`config.mk`:
```
export PLATFORM = ihp-sg13g2
export DESIGN_NAME = arp_rx_parser
export DESIGN_NICKNAME = d
export VERILOG_FILES = /design/src/rtl/eth_pkg.sv /design/src/rtl/arp_rx_parser.sv
export SDC_FILE = /design/constraint.sdc
export NUM_CORES = 1
export LEC_CHECK = 0
export ABC_CLOCK_PERIOD_IN_PS = 2400
export BUFFER_PORTS_ARGS = -buffer_cell sg13g2_buf_4
export CORE_ASPECT_RATIO = 0.9
export CORE_MARGIN = 20
export CORE_UTILIZATION = 42
export DETAILED_ROUTE_END_ITERATION = 10
export PLACE_DENSITY_LB_ADDON = 0.08
export SLEW_MARGIN = 20
export SYNTH_ARGS = -nofsm -noshare
export SYNTH_HDL_FRONTEND = slang
export SYNTH_SLANG_ARGS = --single-unit
```
`constraint.sdc`:
```
create_clock -name i_clk -period 2.4 [get_ports i_clk]
set_clock_uncertainty 0.15 [all_clocks]
set_input_delay 0.24 -clock i_clk [delete_from_list [all_inputs] [get_ports i_clk]]
set_output_delay 0.24 -clock i_clk [all_outputs]
set_load 0.02 [all_outputs]
```
`src/rtl/eth_pkg.sv`:
```
// Shared Ethernet/ARP constants, the ARP w0 header layout and the ARP RX parser state encoding.
package eth_pkg;

  localparam logic [15:0] ETH_TYPE_ARP   = 16'h0806;
  localparam logic [15:0] ETH_TYPE_IPV4  = 16'h0800;
  localparam logic [15:0] ARP_OP_REQUEST = 16'd1;
  localparam logic [15:0] ARP_OP_REPLY   = 16'd2;
  localparam logic [15:0] ARP_HTYPE_ETH  = 16'd1;
  localparam logic [7:0]  ARP_HLEN_ETH   = 8'd6;
  localparam logic [7:0]  ARP_PLEN_IPV4  = 8'd4;

  localparam int unsigned DATA_W = 64;
  localparam int unsigned USER_W = 80;
  localparam int unsigned MAC_W  = 48;
  localparam int unsigned IP_W   = 32;
  localparam int unsigned CNT_W  = 16;
  localparam int unsigned WORD_W = 3;

  typedef struct packed {
    logic [15:0] htype;
    logic [15:0] ptype;
    logic [7:0]  hlen;
    logic [7:0]  plen;
    logic [15:0] op;
  } arp_w0_t;

  typedef enum logic [2:0] {
    ST_IDLE,
    ST_HDR,
    ST_PAD,
    ST_DROP,
    ST_DONE
  } arp_state_e;

endpackage

```
`src/rtl/arp_rx_parser.sv`:
```
// Receive-side ARP parser: validates the ARP header, learns the sender MAC/IP and
// raises a reply trigger for requests that target the local IP.
module arp_rx_parser
  import eth_pkg::*;
#(
  parameter logic [31:0] P_SRC_IP_ADDR = {8'd192, 8'd168, 8'd100, 8'd99}
) (
  input  logic              i_clk,
  input  logic              i_rst_n,
  input  logic [IP_W-1:0]   i_dymanic_src_ip,
  input  logic              i_src_ip_valid,
  input  logic [DATA_W-1:0] s_axis_arp_data,
  input  logic [USER_W-1:0] s_axis_arp_user,
  input  logic [7:0]        s_axis_arp_keep,
  input  logic              s_axis_arp_last,
  input  logic              s_axis_arp_valid,
  output logic              s_axis_arp_ready,
  output logic [MAC_W-1:0]  o_recv_target_mac,
  output logic [IP_W-1:0]   o_recv_target_ip,
  output logic              o_recv_target_valid,
  output logic              o_arp_reply,
  output logic [CNT_W-1:0]  o_arp_drop_cnt
);

  arp_state_e        state, next_state;
  logic [WORD_W-1:0] r_word;
  logic [IP_W-1:0]   local_ip;
  logic [MAC_W-1:0]  sha_r;
  logic [IP_W-1:0]   spa_r;
  logic              req_r;
  logic              match_r;

  logic    beat_c, w0_ok_c, tpa_match_c;
  logic    drop_c, done_c, cap_w0_c, cap_w1_c, cap_w2_c, cap_w3_c;
  arp_w0_t w0_c;
  logic    unused_c;

  assign unused_c    = ^{s_axis_arp_keep, s_axis_arp_user[USER_W-1:16]};
  assign beat_c      = s_axis_arp_valid & s_axis_arp_ready;
  assign w0_c        = arp_w0_t'(s_axis_arp_data);
  assign w0_ok_c     = (s_axis_arp_user[15:0] == ETH_TYPE_ARP) &&
                       (w0_c.htype == ARP_HTYPE_ETH) && (w0_c.ptype == ETH_TYPE_IPV4) &&
                       (w0_c.hlen == ARP_HLEN_ETH) && (w0_c.plen == ARP_PLEN_IPV4) &&
                       ((w0_c.op == ARP_OP_REQUEST) || (w0_c.op == ARP_OP_REPLY));
  // When w3 carries last, the match is resolved in the same cycle the strobes are loaded.
  assign tpa_match_c = cap_w3_c ? (s_axis_arp_data[63:32] == local_ip) : match_r;

  // State register
  always_ff @(posedge i_clk or negedge i_rst_n) begin
    if (!i_rst_n) state <= ST_IDLE;
    else          state <= next_state;
  end

  // Next-state and per-beat capture/decision strobes
  always_comb begin
    next_state = state;
    drop_c     = 1'b0;
    done_c     = 1'b0;
    cap_w0_c   = 1'b0;
    cap_w1_c   = 1'b0;
    cap_w2_c   = 1'b0;
    cap_w3_c   = 1'b0;
    unique case (state)
      ST_IDLE, ST_DONE: begin
        if (state == ST_DONE) next_state = ST_IDLE;
        if (beat_c) begin
          if (s_axis_arp_last) begin
            next_state = ST_IDLE;
            drop_c     = 1'b1;
          end else if (w0_ok_c) begin
            next_state = ST_HDR;
            cap_w0_c   = 1'b1;
          end else begin
            next_state = ST_DROP;
          end
        end
      end
      ST_HDR: begin
        if (beat_c) begin
          if (r_word == WORD_W'(1) || r_word == WORD_W'(2)) begin
            cap_w1_c = (r_word == WORD_W'(1));
            cap_w2_c = (r_word == WORD_W'(2));
            if (s_axis_arp_last) begin
              next_state = ST_IDLE;
              drop_c     = 1'b1;
            end
          end else begin
            cap_w3_c   = 1'b1;
            next_state = s_axis_arp_last ? ST_DONE : ST_PAD;
            done_c     = s_axis_arp_last;
          end
        end
      end
      ST_PAD: begin
        if (beat_c && s_axis_arp_last) begin
          next_state = ST_DONE;
          done_c     = 1'b1;
        end
      end
      ST_DROP: begin
        if (beat_c && s_axis_arp_last) begin
          next_state = ST_IDLE;
          drop_c     = 1'b1;
        end
      end
      default: next_state = ST_IDLE;
    endcase
  end

  // Beat counter, field capture, local IP, outputs and drop counter
  always_ff @(posedge i_clk or negedge i_rst_n) begin
    if (!i_rst_n) begin
      r_word              <= '0;
      local_ip            <= P_SRC_IP_ADDR;
      sha_r               <= '0;
      spa_r               <= '0;
      req_r               <= 1'b0;
      match_r             <= 1'b0;
      s_axis_arp_ready    <= 1'b0;
      o_recv_target_mac   <= '0;
      o_recv_target_ip    <= '0;
      o_recv_target_valid <= 1'b0;
      o_arp_reply         <= 1'b0;
      o_arp_drop_cnt      <= '0;
    end else begin
      s_axis_arp_ready <= 1'b1;
      if (beat_c) begin
        if (s_axis_arp_last)               r_word <= '0;
        else if (r_word != WORD_W'(7))     r_word <= r_word + WORD_W'(1);
      end
      if (i_src_ip_valid) local_ip <= i_dymanic_src_ip;
      if (cap_w0_c) req_r <= (w0_c.op == ARP_OP_REQUEST);
      if (cap_w1_c) begin
        sha_r        <= s_axis_arp_data[63:16];
        spa_r[31:16] <= s_axis_arp_data[15:0];
      end
      if (cap_w2_c) spa_r[15:0] <= s_axis_arp_data[63:48];
      if (cap_w3_c) match_r <= tpa_match_c;
      o_recv_target_valid <= done_c;
      o_arp_reply         <= done_c & req_r & tpa_match_c;
      if (done_c) begin
        o_recv_target_mac <= sha_r;
        o_recv_target_ip  <= spa_r;
      end
      if (drop_c && o_arp_drop_cnt != 16'hFFFF) o_arp_drop_cnt <= o_arp_drop_cnt + CNT_W'(1);
    end
  end

endmodule
```
==> results.ini, run 1 <==
[clock_tree]
cts_root_buf = buf_8
cts_tree = built
cts_setup_buffers = 0
path_clk_slew_ns = 0.03
cts.repair.resized = 0
postCtsHoldBufs = 92
clock_latency_ns = 0.30
clock_sinks = 219
cts_inserted_buffers = 33
cts.path.max_buffers = 3
htreeDepth = 2

[min_path]
hp-class = in2reg
min_path_cells = 2

[setup_path]
end_kind = flop
reg2regPathDepth = 6
worstPathArrival_ns = 1.94
critPathMaxFanout = 8
cpMaxStageDelayCell = a21oi_1
critPathMaxStageDelay_ns = 0.33
crit_type = reg2reg
cp-start-kind = flop
path_cells = nand2b_2, a21o_1, a21oi_1, buf_2, buf_1, mux2_1
required_ns = 2.43

[yosys]
synth_top_area_share = 0.649
syn_nets = 820
ys_warn_count = 1
netlist_top_cells_area = dfrbpq_1 65%, mux2_1 20%, xnor2_1 2.7%
synthesis.area_um2 = 16500
synth_cell_types = 31
avgSynthCellArea_um2 = 26.2
synth-seq-area-share = 0.649
ys_seq_elements = 219
synth_cells = 631
yosysTopAreaCell = dfrbpq_1

[sta]
tightestPinTransition_ns = 0.391
hold_viol = 0
finalMaxSlewViolations = 0
fmax_mhz = 524
worst_slack_ns = 0.490
setup_viol = 0
slew_headroom = 0.844
rsz0062_at_grt = false
fin_crit_ns = 1.91
tns_ns = 0
drv_fanout = 0
finalCritPeriodShare = 0.796

[global_route]
grt_max_degree = 9
antenna_found_initial = 0
grt_pass1_wl_mm = 53.7
grt_use_total = 0.0830
grt_pass1_vias = 6933
grt_overflow = 0

[pwr]
ir_drop_uv = 5610
leakagePower_nw = 1210
power_mw = 12.7
p_per_area_nw_per_um2 = 558

[layout]
n_antenna_cell = 0
instances_no_fill = 1015
layout-drive-gt1-share = 0.256
fin_util = 0.589
nNetsFinal = 1205
area_growth_syn_to_layout_pct = 37.9

[detailed_routing]
route.metal3.wl_mm = 16.5
vias = 6086
metal4_length_um = 63
wl_metal2_mm = 19.6
wl_mm = 36.1
drc = 0
drt_iter0_drc = 212
via_per_inst = 6.00
first_pass_iters = 4
ant_nets = 0
avgRoutedWirePerCell_um = 35.6

[placement]
dp_slack_ns = 0.481
dp.cells = 887
hpwlAfterDp_mm = 28.3
port_buffers = 215
place.gp.congestion = 0.557

[floorplanning]
design.die.area_um2 = 56800
io_pins = 288
die_y_um = 228
std_cell_rows = 49
taps = 0
start_util = 0.427
die_x_um = 249
coreArea_um2 = 38700

[status]
outcome = complete, no violations

[run]
maxCapViolations = 0

## worst paths after layout
check	from	endpoint	slack, ns
setup / recovery	r_word[0]	o_recv_target_mac[19]	0.49
hold / removal	s_axis_arp_data[60]	spa_r[12]	0.02
setup reg to reg	r_word[0]	o_recv_target_mac[19]	0.49
hold reg to reg	req_r	o_arp_reply	0.13
max in group asynchronous	i_rst_n	o_recv_target_mac[40]	0.98
min in group asynchronous	i_rst_n	sha_r[8]	0.39
## final cells by class
type | instances | area, um2
fillers | 1860 | 15900
flip-flops and latches | 219 | 10700
multi-input cells | 369 | 5340
repair buffers | 381 | 5210
clock buffers | 34 | 1430
inverters | 11 | 59.9
tie cells | 1 | 7.26
## routing by layer
| layer | GRT usage | up-vias | part of all wire |
|---|---|---|---|
| Metal1 | - | 3196 | - |
| Metal2 | 0.204 | 2858 | 0.54 |
| Metal3 | 0.135 | 29 | 0.46 |
| Metal4 | 0 | 3 | 0.0017 |
| Metal5 | 0 | - | 0.00028 |
## stage by stage
stage	hold slack (ns)	area [um2]
floorplan	0.0987	16500
global placement	0.122	19800
detailed placement	0.116	19800
CTS	0.000544	22700
global route	0.000414	22800
finish	0.0162	22800
## cell usage in the layout (no fill, tap or decap), drive strengths merged
| cell type | instances |
|---|---|
| inv | 11 |
| nor2b | 3 |
| nand4 | 19 |
| a21o | 3 |
| nor4 | 19 |
| xnor2 | 31 |
| a22oi | 1 |
| dlygate4sd3 | 94 |
| nand3b | 2 |
| nor3 | 4 |
| xor2 | 14 |
| and2 | 5 |
| buf | 321 |
| and4 | 4 |
| nor2 | 21 |
| a221oi | 1 |
| nand2b | 6 |
| or4 | 2 |
| a21oi | 19 |
| and3 | 2 |
| dfrbpq | 219 |
| mux2 | 184 |
| nand3 | 11 |
| nand2 | 15 |
| o21ai | 3 |
| tiehi | 1 |
## state kept, by name (all words and copies together) (netlist names), 3 cells and up
register           cells
sha_r                 48
o_recv_target_ip      32
o_recv_target_mac     48
local_ip              32
o_arp_drop_cnt        16
spa_r                 32
r_word                 3
state                  3
## kinds of logic after synthesis
kind of cell | count (synthesis) | share of synthesized area
AO/OA/AOI/OAI | 27 | 0.0159
XOR/XNOR | 45 | 0.0395
buffers and inverters | 42 | 0.0269
flip-flops | 219 | 0.649
multiplexers | 184 | 0.202
other | 1 | 0.000439
AND/OR/NAND/NOR | 113 | 0.0658
## cell usage after synthesis
cell / instances
xor2_1: 14
a21oi_1: 19
inv_1: 11
nor4_1: 19
buf_4: 10
buf_1: 5
nand3b_1: 2
o21ai_1: 3
and3_1: 2
nand2b_1: 5
a22oi_1: 1
tiehi: 1
buf_2: 12
buf_8: 4
and4_1: 3
nor2b_1: 2
nand3_1: 11
mux2_1: 184
nor2b_2: 1
and4_2: 1
nand2_1: 15
a221oi_1: 1
nor3_1: 4
nand2b_2: 1
nand4_1: 19
or4_1: 2
a21o_1: 3
xnor2_1: 31
nor2_1: 21
dfrbpq_1: 219
and2_1: 5
## worst max-delay path, delay by kind of cell, from the launching register on
family	cells	cell delay, ns
AOI/OAI and AO/OA	2	0.52
buffers and inverters	2	0.53
DFF	1	0.22
and+or+nand+nor	1	0.13
muxes	1	0.23
## report_power, final
part | switching (mW) | internal (mW)
logic | 0.972 | 1.48
clock network | 1.02 | 1.90
registers | 0.532 | 6.80
Note: power is estimated with default switching activity, not from simulation.
==> inputs of run 2 (changes only) <==
--- a/config.mk
+++ b/config.mk
@@ -5,7 +5,7 @@
 export SDC_FILE = /design/constraint.sdc
 export NUM_CORES = 1
 export LEC_CHECK = 0
-export ABC_CLOCK_PERIOD_IN_PS = 2400
+export ABC_CLOCK_PERIOD_IN_PS = 1750
 export BUFFER_PORTS_ARGS = -buffer_cell sg13g2_buf_4
 export CORE_ASPECT_RATIO = 0.9
 export CORE_MARGIN = 20
==> constraint.sdc (replaced) <==
create_clock -name i_clk -period 1.75 [get_ports i_clk]
set_clock_uncertainty 0.15 [all_clocks]
set_input_delay 0.175 -clock i_clk [delete_from_list [all_inputs] [get_ports i_clk]]
set_output_delay 0.175 -clock i_clk [all_outputs]
set_load 0.02 [all_outputs]
==> run 2 against run 1 <==
Against the previous run: global-route usage is 0.14 points higher; clock power increased by 37%; sequential share of layout area down 0.51 points; total power rose by 37%; final cell count is 1.2% higher; count of clock-buffer cells in the layout stayed put; sequential cell count unchanged; setup slack lost 0.39 ns; sequential power up 38%; via count up 0.90%; highest routed layer is now Metal4.
==> results.ini, run 2 (synthesized netlist as in run 1, its figures left out) <==
[clock_tree]
path_clk_slew_ns = 0.03  ; about the same
cts_tree = built
cts.path.max_buffers = 3  ; unchanged
clock_latency_ns = 0.30  ; about the same
cts_setup_buffers = 0  ; unchanged
htreeDepth = 2  ; unchanged
cts_inserted_buffers = 33  ; unchanged
clock_sinks = 219  ; unchanged
cts_root_buf = buf_8

[detailed_routing]
drc = 0  ; unchanged
ant_nets = 0  ; unchanged
vias = 6141  ; +0.90%
first_pass_iters = 4  ; unchanged
drt_iter0_drc = 179  ; -16%
wl_mm = 36.5  ; +1.0%
avgRoutedWirePerCell_um = 35.5  ; -0.15%
via_per_inst = 5.98  ; -0.28%

[global_route]
grt_pass1_wl_mm = 54.5  ; +1.4%
antenna_found_initial = 0  ; unchanged
grt_use_total = 0.0844  ; +0.00136
grt_max_degree = 9  ; unchanged
use_metal2 = 0.208  ; +0.00396
grt.metal4_usage = 0.00148  ; +0.00148
grt_overflow = 0  ; unchanged
metal3_usage = 0.136  ; +0.000601
grt.busiest_layer = Metal2
grt_pass1_vias = 7004  ; +1.0%

[sta]
whs_ns = 0.0324  ; +0.0162 ns
fmax_mhz = 607
slew_headroom = 0.847  ; +0.00270
hold_viol = 0  ; unchanged
fin_crit_ns = 1.65
setup_viol = 0  ; unchanged
drv_fanout = 0  ; unchanged
tns_ns = 0  ; unchanged
finalCritPeriodShare = 0.941
finalMaxSlewViolations = 0  ; unchanged
rsz0062_at_grt = false
tightestPinTransition_ns = 0.384  ; -0.00676 ns

[floorplanning]
die_y_um = 228  ; unchanged
die_x_um = 249  ; unchanged
start_util = 0.427  ; unchanged
design.die.area_um2 = 56800  ; unchanged
coreArea_um2 = 38700  ; unchanged
std_cell_rows = 49  ; unchanged
io_pins = 288  ; unchanged
taps = 0  ; unchanged

[setup_path]
end_kind = flop
cpMaxStageDelayCell = dlygate4sd3_1
cp_num_buf_inv = 2  ; unchanged
critPathMaxFanout = 2  ; -6
worstPathArrival_ns = 1.67  ; -0.27 ns
critPathMaxStageDelay_ns = 0.39  ; +0.06 ns
crit_type = in2reg
cp-start-kind = input port
cp_top_family = simple AND/OR/NAND/NOR gates
required_ns = 1.78  ; -0.65 ns
r2r-start = r_word[0]
crit_start = s_axis_arp_data[27]
path_cells = dlygate4sd3_1, buf_4, nor4_1, nand4_1, nor4_1, nand4_1, mux2_1

[layout]
multi_input_area_um2 = 5390  ; +0.82%
largest_registers = o_recv_target_mac (48), sha_r (48)
fin_util = 0.595  ; +0.00647
nNetsFinal = 1217  ; +1.0%
area_growth_syn_to_layout_pct = 39.4
fillers = 1814  ; -2.5%
seqCellArea_um2 = 10700  ; unchanged
final_cell_mix = 219 x dfrbpq_1, 215 x buf_4, 184 x mux2_1
n_antenna_cell = 0  ; unchanged
layout-drive-gt1-share = 0.274  ; +0.0175
final_common_cell = dfrbpq_1

[min_path]
hp-class = in2reg
min_from = s_axis_arp_valid

[placement]
port_buffers = 215  ; unchanged
place.gp.congestion = 0.561  ; +0.66%
hpwlAfterDp_mm = 28.5  ; +0.84%

[pwr]
switchingPower_mw = 3.46  ; +37%
power_mw = 17.4  ; +37%
leakagePower_nw = 1200  ; -0.39%
netSwitchingFraction = 0.198  ; -0.000563
p_clk_frac = 0.229  ; about the same
p_comb_frac = 0.195  ; +0.002
p_seq_frac = 0.577  ; about the same
p_per_area_nw_per_um2 = 757  ; +36%
ir_drop_uv = 7390  ; +32%
p_int_mw = 14.0  ; +37%

[status]
outcome = complete, no violations

[run]
maxCapViolations = 0  ; unchanged

## run 2: power by group through the flow
stage / registers, mW / logic [mW] / clock network [mW]
after floorplan: 10.3 / 1.21 / 0
after global placement: 10.1 / 3.23 / 0
after detailed placement: 10.1 / 3.28 / 0
after CTS: 10.1 / 3.44 / 4.04
after global routing: 10.2 / 3.62 / 4.21
final: 10.1 / 3.39 / 3.99
## run 2: worst reg2reg max path, stage delays in order (launching register included)
cell and delay (ns):
dfrbpq_1 0.23, nand2b_2 0.14, a21o_1 0.19, a221oi_1 0.36, buf_8 0.18, nand4_1 0.14, xnor2_1 0.12
## run 2: path summary, 6_finish.rpt
path,endpoint,slack [ns],cells past startpoint
setup / recovery,req_r,0.10,7
hold / removal,r_word[0],0.03,4
setup reg to reg,o_arp_drop_cnt[8],0.12,6
hold reg to reg,o_arp_reply,0.13,2
max in group asynchronous,o_recv_target_ip[8],0.93,3
min in group asynchronous,spa_r[4],0.06,2
## run 2: area by class of cell
cell class              instances  area share
inverters                      11     0.00260
tie cells                       1    0.000315
repair buffers                393       0.235
flip-flops and latches        219       0.466
multi-input cells             369       0.234
clock buffers                  34      0.0622
## run 2: routing by layer
metal,vias up,wire length [um]
Metal5,-,0
Metal4,0,387
Metal3,47,16300
Metal2,2866,19800
Metal1,3228,-
## run 2: per-stage QoR
| step | std cells | area [um2] | worst slack [ns] |
|---|---|---|---|
| 2_1_floorplan | 631 | 16500 | 0.342 |
| 3_3_place_gp | 894 | 19900 | 0.0632 |
| 3_5_place_dp | 894 | 19900 | 0.0576 |
| 4_1_cts | 1027 | 23000 | 0.0327 |
| 5_1_grt | 1027 | 23000 | 0.00312 |
| 6_report | 1027 | 23000 | 0.104 |
## run 2: timing repair
item / 4_1_cts / 5_1_grt
endpoints found under the hold margin: 117 / 0
gates resized for setup: 0 / 4
hold buffers: 99 / 0
setup endpoints to repair: 0 / 55
==> inputs of run 3 (changes only) <==
--- a/config.mk
+++ b/config.mk
@@ -7,7 +7,7 @@
 export LEC_CHECK = 0
 export ABC_CLOCK_PERIOD_IN_PS = 1750
 export BUFFER_PORTS_ARGS = -buffer_cell sg13g2_buf_4
-export CORE_ASPECT_RATIO = 0.9
+export CORE_ASPECT_RATIO = 0.7
 export CORE_MARGIN = 20
 export CORE_UTILIZATION = 42
 export DETAILED_ROUTE_END_ITERATION = 10
==> run 3 against run 2 <==
Against the previous run: critical path type unchanged; final cell count rose by 0.78%; first-iteration DRC count rose by 1.1%; global-route usage barely moved; worst hold slack improved by 0.0092 ns; core utilization rose by 0.64 points; maximum frequency rose by 1.3%; critical path depth did not move; setup slack improved by 0.021 ns; routed wire length rose by 1.8%; sequential cell count did not move; sequential share of layout area fell by 0.24 points.
==> results.ini, run 3 (synthesized netlist as in run 1, its figures left out) <==
[status]
outcome = complete, no violations

[sta]
finalCritPeriodShare = 0.929  ; -0.0122
fmax_mhz = 615  ; +1.3%
setup_viol = 0  ; unchanged
rsz0062_at_grt = false
drv_fanout = 0  ; unchanged
hold_viol = 0  ; unchanged
tightestPinTransition_ns = 0.312  ; -0.0719 ns
slew_headroom = 0.876  ; +0.0287
worst_slack_ns = 0.125  ; +0.0214 ns
finalMaxSlewViolations = 0  ; unchanged
tns_ns = 0  ; unchanged
fin_crit_ns = 1.63  ; -0.0214 ns

[clock_tree]
cts_inserted_buffers = 33  ; unchanged
htreeDepth = 2  ; unchanged
cts_root_buf = buf_8
cts_tree = built
clock_sinks = 219  ; unchanged
path_clk_slew_ns = 0.03  ; about the same
cts.path.max_buffers = 3  ; unchanged
clock_latency_ns = 0.30  ; about the same
cts_setup_buffers = 0  ; unchanged

[floorplanning]
die_y_um = 206  ; -9.7%
taps = 0  ; unchanged
coreArea_um2 = 38500  ; -0.54%
std_cell_rows = 43  ; -12%
design.die.area_um2 = 57100  ; +0.41%
io_pins = 288  ; unchanged
die_x_um = 277  ; +11%
start_util = 0.430  ; +0.00234

[global_route]
grt_pass1_vias = 6993  ; -0.16%
grt_use_total = 0.0845  ; +0.000125
grt_overflow = 0  ; unchanged
grt_max_degree = 9  ; unchanged
grt_pass1_wl_mm = 55.0  ; +0.98%
antenna_found_initial = 0  ; unchanged

[setup_path]
path_cells = dlygate4sd3_1, buf_4, nor4_1, nand4_1, nor4_1, nand4_1, mux2_1
critPathMaxStageDelay_ns = 0.36  ; -0.03 ns
worstPathArrival_ns = 1.65  ; -0.02 ns
required_ns = 1.78  ; about the same
crit_type = in2reg
regToRegEndpoint = sha_r[14]
cp_top_family = simple AND/OR/NAND/NOR gates
cpMaxStageDelayCell = dlygate4sd3_1
reg2regPathDepth = 7  ; +1
critPathMaxFanout = 2  ; unchanged
rrSetupSlack_ns = 0.12  ; about the same
cp_num_buf_inv = 2  ; unchanged
cp-start-kind = input port
r2r-start = state[0]
end_kind = flop

[detailed_routing]
ant_nets = 0  ; unchanged
via_per_inst = 5.93  ; -0.77%
vias = 6141  ; unchanged
wl_mm = 37.2  ; +1.8%
drc = 0  ; unchanged
drt_iter0_drc = 181  ; +1.1%
first_pass_iters = 4  ; unchanged
avgRoutedWirePerCell_um = 35.9  ; +1.0%

[placement]
dp.cells = 901  ; +0.78%
hpwlAfterDp_mm = 29.2  ; +2.4%
place.gp.congestion = 0.561  ; about the same
dp_slack_ns = 0.0336  ; -0.0240 ns
port_buffers = 215  ; unchanged

[pwr]
ir_drop_uv = 7790  ; +5.5%
p_per_area_nw_per_um2 = 755  ; -0.33%
leakagePower_nw = 1180  ; -1.5%

[layout]
fin_util = 0.602  ; +0.00642
layout-drive-gt1-share = 0.275  ; +0.00175
area_growth_syn_to_layout_pct = 40.1
n_antenna_cell = 0  ; unchanged
nNetsFinal = 1225  ; +0.66%
final_common_cell = buf_4
instances_no_fill = 1035  ; +0.78%
largest_registers = o_recv_target_mac (48), sha_r (48)
final_cell_mix = 220 x buf_4, 219 x dfrbpq_1, 184 x mux2_1

[min_path]
hp-class = in2async

[run]
maxCapViolations = 0  ; unchanged

-- run 3: cell count changes in the layout (fill, tap and decap cells not counted), sizes merged --
cell / delta
buf: +7
dlygate4sd3: +1
-- run 3: repair_timing --
action / CTS / global route
setup endpoints to repair: 0 / 18
resized for setup: 0 / 4
hold buffers: 100 / 0
endpoints found under the hold margin: 116 / 0
-- run 3: layout make-up --
cell class | count | area (um2)
clock buffer | 34 | 1430
fill | 1788 | 15300
inverter | 11 | 59.9
multi-input combinational | 369 | 5370
sequential | 219 | 10700
tie | 1 | 7.26
timing repair buffer | 401 | 5550
-- run 3: per-layer routing --
metal	track usage	up-vias	wire length, um
Metal1	-	3233	-
Metal2	0.202	2874	19700
Metal3	0.143	34	17300
Metal4	0	0	171
Metal5	0	-	0
-- run 3: how the worst max path moves through the flow --
stage,start,endpoint,slack (ns),cells past startpoint
2_1_floorplan,s_axis_arp_ready,sha_r[0],0.34,7
3_3_place_gp,s_axis_arp_user[8],req_r,0.06,7
3_5_place_dp,state[0],sha_r[32],0.03,6
4_1_cts,state[0],sha_r[32],0.01,6
5_1_grt,state[0],sha_r[14],0.02,7
6_report,s_axis_arp_data[27],req_r,0.12,7
-- run 3: stage by stage --
step	cell area, um2	hold slack [ns]	power (mW)
2_1_floorplan	16500	0.0972	11.6
3_3_place_gp	20000	0.126	13.3
3_5_place_dp	20000	0.129	13.4
4_1_cts	23100	0.0417	17.6
5_1_grt	23100	0.0448	18.1
6_report	23100	0.0415	17.5
-- run 3: worst reg2reg max path, delay by kind of cell (launching register included) --
family        cells  stage delay, ns
simple gates      3            0.51
mux               1            0.18
buf+inv           3            0.45
flops             1            0.23
-- run 3: power by group --
group	total, mW	internal (mW)	switching (mW)
sequential	10.1	9.33	0.724
combinational	3.41	2.06	1.34
clock	4.01	2.60	1.41
total	17.5	14.0	3.48
